$ cat src/rtl/dense_layer_combine.sv
// dense_layer_combine: sums BANKS partial-sum slices plus a per-neuron bias,
// applies the selected activation and stores NEURONS results in an internal
// buffer that the next layer reads through a registered port.
// Optional macro DENSE_COMBINE_SAT_EN: saturate the wide sum to W bits and
// report clamps on ovf_flag (default build wraps and ties ovf_flag to 0).
module dense_layer_combine #(
  parameter int NEURONS    = 100,
  parameter int BANKS      = 2,
  parameter int INT_W      = 10,
  parameter int FRAC_W     = 10,
  parameter int ADDR_W     = 7,
  parameter int RD_LATENCY = 4,
  parameter int ACT_MODE   = 1
) (
  input  logic                           clk,
  input  logic                           reset_n,
  input  logic                           start,
  input  logic [BANKS-1:0]               banks_done,
  output logic [ADDR_W-1:0]              part_addr,
  output logic                           part_en,
  input  logic [BANKS*(INT_W+FRAC_W)-1:0] part_data,
  output logic [ADDR_W-1:0]              bias_addr,
  input  logic [INT_W+FRAC_W-1:0]        bias_data,
  input  logic                           out_rd_en,
  input  logic [ADDR_W-1:0]              out_rd_addr,
  output logic [INT_W+FRAC_W-1:0]        out_rd_data,
  output logic                           busy,
  output logic                           done,
  output logic                           ovf_flag
);

  localparam int W     = INT_W + FRAC_W;
  localparam int CNT_W = $clog2(RD_LATENCY + 1);
`ifdef DENSE_COMBINE_SAT_EN
  // Headroom so the full BANKS+1 term sum never overflows before clamping.
  localparam int ACC_W = W + $clog2(BANKS + 1);
`else
  // Wrapping keeps only the low W bits, which a W-bit adder already yields.
  localparam int ACC_W = W;
`endif

  typedef enum logic [2:0] {IDLE, WAIT_READ, ACCUM, ACT, WRITE, DONE} state_t;

  state_t                     state_q, state_d;
  logic [CNT_W-1:0]           wait_cnt;
  logic                       accept;
  logic                       last_neuron;
  logic                       vld_p0, vld_p1;
  logic signed [ACC_W-1:0]    acc_sum;
  logic signed [W-1:0]        red_val;
  logic signed [W-1:0]        red_p0;
  logic signed [W-1:0]        act_p1;
  logic [W-1:0]               mem [NEURONS];

  function automatic logic signed [ACC_W-1:0] sext(input logic [W-1:0] v);
    return ACC_W'($signed(v));
  endfunction

`ifdef DENSE_COMBINE_SAT_EN
  function automatic logic ovf_det(input logic signed [ACC_W-1:0] s);
    return s[ACC_W-1:W-1] != {(ACC_W-W+1){s[ACC_W-1]}};
  endfunction

  function automatic logic signed [W-1:0] sat_w(input logic signed [ACC_W-1:0] s);
    if (!ovf_det(s)) return s[W-1:0];
    if (s[ACC_W-1]) return {1'b1, {(W-1){1'b0}}};
    return {1'b0, {(W-1){1'b1}}};
  endfunction
`endif

  function automatic logic signed [W-1:0] act_fn(input logic signed [W-1:0] v);
    if (ACT_MODE == 1 && v[W-1]) return '0;
    return v;
  endfunction

  assign accept      = (state_q == IDLE) && start && (&banks_done);
  assign last_neuron = (part_addr == ADDR_W'(NEURONS - 1));
  assign busy        = (state_q != IDLE) && (state_q != DONE);
  assign bias_addr   = part_addr;

  // State register
  always_ff @(posedge clk or negedge reset_n) begin
    if (!reset_n) state_q <= IDLE;
    else          state_q <= state_d;
  end

  // Next-state logic
  always_comb begin
    state_d = state_q;
    case (state_q)
      IDLE:      if (accept) state_d = WAIT_READ;
      WAIT_READ: if (wait_cnt == CNT_W'(RD_LATENCY - 1)) state_d = ACCUM;
      ACCUM:     state_d = ACT;
      ACT:       state_d = WRITE;
      WRITE:     state_d = last_neuron ? DONE : WAIT_READ;
      DONE:      if (!start) state_d = IDLE;
      default:   state_d = IDLE;
    endcase
  end

  // Control registers: neuron address, read enable, latency counter, done, valids
  always_ff @(posedge clk or negedge reset_n) begin
    if (!reset_n) begin
      part_addr <= '0;
      part_en   <= 1'b0;
      wait_cnt  <= '0;
      done      <= 1'b0;
      vld_p0    <= 1'b0;
      vld_p1    <= 1'b0;
    end else begin
      vld_p0 <= (state_q == ACCUM);
      vld_p1 <= vld_p0;
      case (state_q)
        IDLE: if (accept) begin
          part_addr <= '0;
          part_en   <= 1'b1;
          wait_cnt  <= '0;
          done      <= 1'b0;
        end
        WAIT_READ: wait_cnt <= wait_cnt + CNT_W'(1);
        WRITE: begin
          wait_cnt <= '0;
          if (last_neuron) begin
            part_en <= 1'b0;
            done    <= 1'b1;
          end else begin
            part_addr <= part_addr + ADDR_W'(1);
          end
        end
        default: ;
      endcase
    end
  end

  // Wide signed sum of bias and every bank slice
  always_comb begin
    acc_sum = sext(bias_data);
    for (int k = 0; k < BANKS; k++) acc_sum = acc_sum + sext(part_data[k*W +: W]);
  end

`ifdef DENSE_COMBINE_SAT_EN
  assign red_val = sat_w(acc_sum);

  // Sticky clamp flag, cleared when a new pass is accepted
  always_ff @(posedge clk or negedge reset_n) begin
    if (!reset_n)                                 ovf_flag <= 1'b0;
    else if (accept)                              ovf_flag <= 1'b0;
    else if (state_q == ACCUM && ovf_det(acc_sum)) ovf_flag <= 1'b1;
  end
`else
  assign red_val  = acc_sum;
  assign ovf_flag = 1'b0;
`endif

  // ---- stage p0: reduced sum captured in ACCUM ----
  always_ff @(posedge clk) begin
    if (state_q == ACCUM) red_p0 <= red_val;
  end

  // ---- stage p1: activation applied in ACT ----
  always_ff @(posedge clk) begin
    if (vld_p0) act_p1 <= act_fn(red_p0);
  end

  // Buffer write in WRITE (vld_p1 marks that cycle)
  always_ff @(posedge clk) begin
    if (vld_p1) mem[part_addr] <= act_p1;
  end

  // Registered read port; out-of-range addresses read as zero
  always_ff @(posedge clk or negedge reset_n) begin
    if (!reset_n) out_rd_data <= '0;
    else if (out_rd_en)
      out_rd_data <= (int'(out_rd_addr) < NEURONS) ? mem[out_rd_addr] : '0;
  end

endmodule

$ cat config.mk
export PLATFORM = ihp-sg13g2
export DESIGN_NAME = dense_layer_combine
export DESIGN_NICKNAME = d
export VERILOG_FILES = /design/src/rtl/dense_layer_combine.sv
export SDC_FILE = /design/constraint.sdc
export NUM_CORES = 2
export LEC_CHECK = 0
export ABC_AREA = 0
export BUFFER_PORTS_ARGS = -buffer_cell sg13g2_buf_2
export CAP_MARGIN = 40
export CORE_MARGIN = 30
export CORE_UTILIZATION = 40
export CTS_CLUSTER_SIZE = 7
export DETAILED_ROUTE_END_ITERATION = 10
export PLACE_DENSITY = 0.54
export SLEW_MARGIN = 0
export SYNTH_ARGS = -nofsm -noshare
export SYNTH_HDL_FRONTEND = slang
export SYNTH_SLANG_ARGS = --single-unit
$ cat constraint.sdc
create_clock -name clk -period 7.7 [get_ports clk]
set_input_delay 1.155 -clock clk [delete_from_list [all_inputs] [get_ports clk]]
set_output_delay 1.155 -clock clk [all_outputs]
set_load 0.02 [all_outputs]
Yosys cells after proc, flatten, opt, wreduce, memory -nomap -nowiden
Memory sizes are Yosys's and may differ from the RTL's. Index checks and enable logic that the tools add are counted.

Register bits: 77. Memory bits (writable): 2000. Input bits: 73. Memories: 1.

Memories: mem (words 100, width 20, rd ports 1, clocked after Yosys merged registers in 0, write ports 1, line 53) `logic [W-1:0] mem [NEURONS];`.

$add $sub $neg: 4. $lt $le $gt $ge: 1. Eq/ne operators: 13. Muxes and demuxes: 23. Reductions and logical operators: 12.

Operators with widths (count): two-way mux 20 bit (3); adder 20 bit (2); one-hot mux 3 bit (6 select lines) (1); two-way mux 3 bit (5); two-way mux 7 bit (2); one-hot mux 7 bit (2 select lines) (1); inequality test 2 bit (second input constant) (5); == test 3 x 2 -> 1 bit (second input constant) (3); one-hot mux 3 bit (3 select lines) (1); AND reduction 3 bit (3); two-way mux 1 bit (8); adder 7 x 1 -> 7 bit (second input constant) (1); == test 7 bit (second input constant) (1); less-than comparator 7 bit (second input constant) (1); == test 3 bit (second input constant) (2); nonzero test 3 bit (2); one-hot mux 1 bit (2 select lines) (2); AND reduction 2 bit (2); adder 3 x 1 -> 3 bit (second input constant) (1); == test 3 x 1 -> 1 bit (second input constant) (1); logical AND 1 bit (3); logical NOT 3 bit (1); inequality test 3 bit (second input constant) (1); nonzero test 2 bit (1).

Longest topological paths before layout
Depth in word-level cells: 5. Depth in mapped cells: 22.

Worst setup path after synthesis
OpenSTA, ideal clock, no wires.

Path type: input port to flip-flop. Start point: input part_data[27]. End point: register red_p0[18]. Setup time: 0.120 ns. Data arrival time: 3.265 ns. Setup slack: 4.315 ns. Cell stages on the path: 21. Path buffers: 5. Path through: or2_1 -> buf_2 -> a21o_1 -> buf_2 -> xnor2_1 -> and2_1 -> a221oi_1 -> a21oi_1 -> and2_1 -> buf_8 -> a221oi_1 -> or4_1 -> o21ai_1 -> buf_8 -> nor3_2 -> o21ai_1 -> buf_8 -> a22oi_1 -> or2_1 -> or4_1 -> nand3_1.

Cells in the longest elaborated chain, start to end: 1.

Ends and longest elaborated chain: start, declared (line 21) `input logic [BANKS*(INT_W+FRAC_W)-1:0] part_data,`; adder 20 bit (line 138) `for (int k = 0; k < BANKS; k++) acc_sum = acc_sum + sext(part_data[k*W +: W]);`; end signal, assigned (line 157) `if (state_q == ACCUM) red_p0 <= red_val;`; end, declared (line 51) `logic signed [W-1:0] red_p0;`.

Every way passes these cells. A chain may end at the register's enable or synchronous reset.

Worst setup path in the final report
Start point: input out_rd_addr[2]. End point: register out_rd_data[16].

Cells in the longest elaborated chain, start to end: 2.

Ends and longest elaborated chain: start, declared (line 25) `input logic [ADDR_W-1:0] out_rd_addr,`; memory (100 x 20 bit) or less-than comparator 7 bit (tied branches); two-way mux 20 bit (*) (line 174) `out_rd_data <= (int'(out_rd_addr) < NEURONS) ? mem[out_rd_addr] : '0;`; end signal, assigned (line 174); end, declared (line 26) `output logic [INT_W+FRAC_W-1:0] out_rd_data,`.

Every way passes the cells marked *; elsewhere a longest branch is shown, timed or not.

==> results.md <==
- Counting every instance in the synthesized netlist gives between 6000 and 7000.
- The initial antenna violation count is 28.
- The worst hold path terminates at red_p0[0].
- The net switching power is about 0.0053 W.
- Buffers inserted to repair hold after CTS numbered 0.
- The sequential fraction of design power is ~53%.
- The number of cells traversed by the worst hold path is 2.
- After layout, the worst path uses between 50% and 60% of the clock period.
- The clock group share of total power is 38.8%.
- The critical path starts at out_rd_addr[2].
- The synthesized netlist occupies a cell area of roughly 180000 µm².
- TritonCTS built the clock tree.
- The fill cell total of the finished layout is 23410.
- The fraction of layout cells with a size suffix above 1 is 5.963%.
- At the worst endpoint, the arrival time is 4.25 ns.
- The synthesized netlist contains 41 unique library cells.
- The floorplan die area is roughly 520000 µm².
- The max-capacitance violation count is 0.
- For this run the aggregate overflow at the end of global routing stands at 0.
- The residual DRC count is 0.
- Setup repair after global routing left no endpoint under its margin.
- The post-layout minimum cycle time is between 3 and 4 ns.
- Leaving out fill and tap cells, the most frequent cells in the layout are dfrbpq_1, tiehi, mux2_1, buf_1, mux4_1.
- In this run the register-to-register setup slack is about 4.1 ns.
- The final antenna-violating net count is 0.
- The library cell used most frequently in the layout, excluding fill and tap cells, is dfrbpq_1.
- After clock tree synthesis, the repair step resized 0 gates.
- The H-tree generated during clock tree synthesis spans 6 levels.
- The clock transition time at the flip-flop clock pins of the worst setup and hold paths is 0.02 ns.
- The tightest min-delay check is of the register to register type.
- The number of detailed-route iterations in the first pass is 4.
- The total number of tap cells is 0.
- The critical path in this run is classified as input port to register.
- The share of the Yosys chip area taken by registers is slightly below 60%.
- In this run the vertical extent of the chip is 723.3 µm.
- The area overhead of the layout relative to synthesis is 19.41%.
- The number of warnings reported in the yosys synthesis log is 1.
- The number of buffers created by CTS is 378.
- After detailed routing, the Metal4 layer carries approximately 3900 µm of wire.
- The capturing element type of the critical path is a register.
- The worst setup path is launched from an input port.
- The overall routing resource usage is 9.319%.
- Pin placement for this block handled ~110 I/O pins.
- The via count of the first global-routing pass is a little over 60000.
- In this run the deepest clock path goes through 4 buffers.
- The placer's final routability congestion estimate is around 0.48.
- The critical register-to-register path endpoint is mem[6][6].
- The later-pin clock latency in the skew report is ~0.47 ns.
- The number of hold-slack violations in the final timing report is 0.
- The largest fanout on the critical path is 8.
- The run finished, with violations left.
- The number of max-slew violations in the final report is 0.
- After legalization and detailed placement, the total HPWL measured 289100 µm.
- The average via count per standard cell is just over 6.
- The primary flip-flop cell chosen by synthesis mapping is dfrbpq_1.
- Hold is met by between 0.2 and 0.3 ns.
- Clock skew on the completed layout was measured at 0.01216 ns.
- Dividing the synthesized area by the synthesized cell count gives 27.85 µm².
- For the worst setup path, the data required time is between 8 and 9 ns.
- The final reports fail on max-fanout violations.
- The normalized max-slew margin is a little over half.
- Entering global routing, the biggest net connects 17 pins.
- The total via count in the routed design is 55400.
- Dividing the detail-routed wire length by the instance count gives 43.25 µm.
- The startpoint of the worst hold path is red_p0[0].
- The CTS sink count is 2077.
- Combinational logic burns slightly above 8% of the power.
- Net switching is between 15 and 20% of the power.
- The number of max-fanout violations in the final report is 1.
- The horizontal die dimension is between 700 and 800 µm.
- For the pin with the worst max-slew slack, the measured transition is between 1 and 1.5 ns.
- Static timing analysis puts the maximum clock frequency at 255.6 MHz.
- Setup total negative slack on the finished layout was measured at 0 ns.
- The starting utilization of the core area is 40.14%.
- The first global-routing pass estimated 547500 µm of wire.
- The static leakage is roughly 16000 nW.
- The port buffer count is 109.
- The wire length after detailed routing is between 300000 and 400000 µm.
- Buffers added to address setup during post-CTS repair amount to 0.
- The iteration-0 DRC count of the detailed router is roughly 2300.
- The buffer type at the clock tree root is buf_16.
- The number of flip-flops and latches in the synthesized netlist is ~2100.
- The Metal2 routed wirelength after detailed routing is approximately 200000 µm.
- The core outline area is around 440000 µm².
- The worst register-to-register path begins at bias_addr[0].
- The total power per unit cell area is around 140 nW/µm².
- Setup violations remaining at the end of the flow were counted as 0.
- The worst-case IR drop observed on VDD is roughly 23000 µV.
- The internal portion of total power is approximately 0.024 W.
- The worst reg-to-reg path cell count is 9.
- The floorplan has around 180 rows.
- The wire length on Metal3 is approximately 180000 µm.
- In the final design database the tool counted ~9000 nets.
cell usage after synthesis (2+ instances only):
| cell type | instances | area, µm² |
|---|---|---|
| buf_4 | 3 | 43.55 |
| a221oi_1 | 5 | 72.58 |
| and2_1 | 25 | 226.8 |
| buf_8 | 12 | 283.0 |
| inv_1 | 26 | 141.5 |
| nand3b_1 | 3 | 38.10 |
| nand2_1 | 136 | 987.0 |
| xnor2_1 | 60 | 870.9 |
| nand4_1 | 8 | 87.09 |
| dfrbpq_1 | 2077 | 101700 |
| and3_1 | 3 | 38.10 |
| nor4_1 | 5 | 54.43 |
| buf_2 | 16 | 145.2 |
| nor2b_1 | 86 | 780.2 |
| buf_1 | 723 | 5247 |
| mux2_1 | 2032 | 36870 |
| nor3_1 | 10 | 90.72 |
| nand3_1 | 32 | 290.3 |
| xor2_1 | 13 | 188.7 |
| a21oi_1 | 86 | 780.2 |
| a21oi_2 | 3 | 43.55 |
| nor3_2 | 2 | 32.66 |
| a22oi_1 | 15 | 162.7 |
| mux4_1 | 633 | 24120 |
| or4_1 | 2 | 29.03 |
| a21o_1 | 10 | 127.0 |
| or2_1 | 12 | 108.9 |
| o21ai_1 | 110 | 997.9 |
| nand2_2 | 2 | 21.77 |
| nor2_1 | 111 | 805.6 |
| nand2b_1 | 48 | 435.5 |
through the flow:
stage | util (%) | power [W] | area, µm² | setup WS [ns] | instances
2_1_floorplan | - | 0.01688 | 190800 | 4.315 | 8358
3_3_place_gp | 43.77 | 0.01780 | 191900 | 3.267 | 8520
3_5_place_dp | 43.77 | 0.01783 | 191900 | 3.273 | 8520
4_1_cts | 47.92 | 0.02895 | 210100 | 3.938 | 8922
5_1_grt | 47.92 | 0.02964 | 210100 | 3.744 | 8922
6_report | 47.93 | 0.02887 | 210200 | 3.787 | 8926
worst max path at each step:
stage	to	depth (start not counted)
after floorplan	red_p0[18]	21
after global placement	out_rd_data[6]	13
after detailed placement	out_rd_data[3]	13
after CTS	out_rd_data[3]	13
after global routing	out_rd_data[16]	13
final	out_rd_data[16]	13
critical path, stage by stage:
cell and delay (ns):
buf_2 0.15, buf_1 0.34, buf_2 0.31, buf_1 0.34, buf_1 0.32, buf_1 0.28, buf_1 0.38, mux4_1 0.32
mux4_1 0.20, a21oi_1 0.17, o21ai_1 0.11, a21oi_1 0.09, o21ai_1 0.06
power by group through the flow:
stage | registers [W] | clock network [W] | logic (W)
after floorplan | 0.0153 | 0 | 0.00160
after global placement | 0.0154 | 0 | 0.00236
after detailed placement | 0.0155 | 0 | 0.00237
after CTS | 0.0153 | 0.0112 | 0.00238
after global routing | 0.0154 | 0.0117 | 0.00261
final | 0.0153 | 0.0112 | 0.00235
metal layers:
layer	share of wire (%)	vias to the layer above	GRT usage (%)
Metal1	-	28650	-
Metal4	1.0	11	0.02725
Metal2	52	26300	21.51
Metal5	0.034	-	0
Metal3	47	444	16.17
sequential cells by signal, summed over array words and instances (netlist names), 3 cells and up:
signal and flops:
wait_cnt 3, bias_addr 7, mem 2000, act_p1 20, out_rd_data 20, state_q 3
red_p0 20
area by class of cell:
cell class | count | area (µm²) | area share [%]
inverters | 26 | 141.5 | 0.06734
clock buffers | 401 | 18190 | 8.655
clock inverters | 1 | 7.258 | 0.003453
flip-flops and latches | 2077 | 101800 | 48.41
repair buffers | 916 | 6871 | 3.269
tie cells | 2041 | 14810 | 7.048
multi-input cells | 3460 | 68370 | 32.53
diodes | 4 | 21.77 | 0.01036
cells by family (layout without fill, tap and decap cells):
logic type / after synthesis / after routing / synth area share [%]
AND/OR/NAND/NOR: 492 / 492 / 2.343
buffers and inverters: 780 / 1344 / 3.330
AO/OA/AOI/OAI: 230 / 230 / 1.249
flip-flops: 2077 / 2077 / 57.81
XOR/XNOR: 73 / 73 / 0.6021
other: 2 / 2045 / 0.008248
multiplexers: 2665 / 2665 / 34.65
Note: power is estimated with default switching activity, not from simulation.
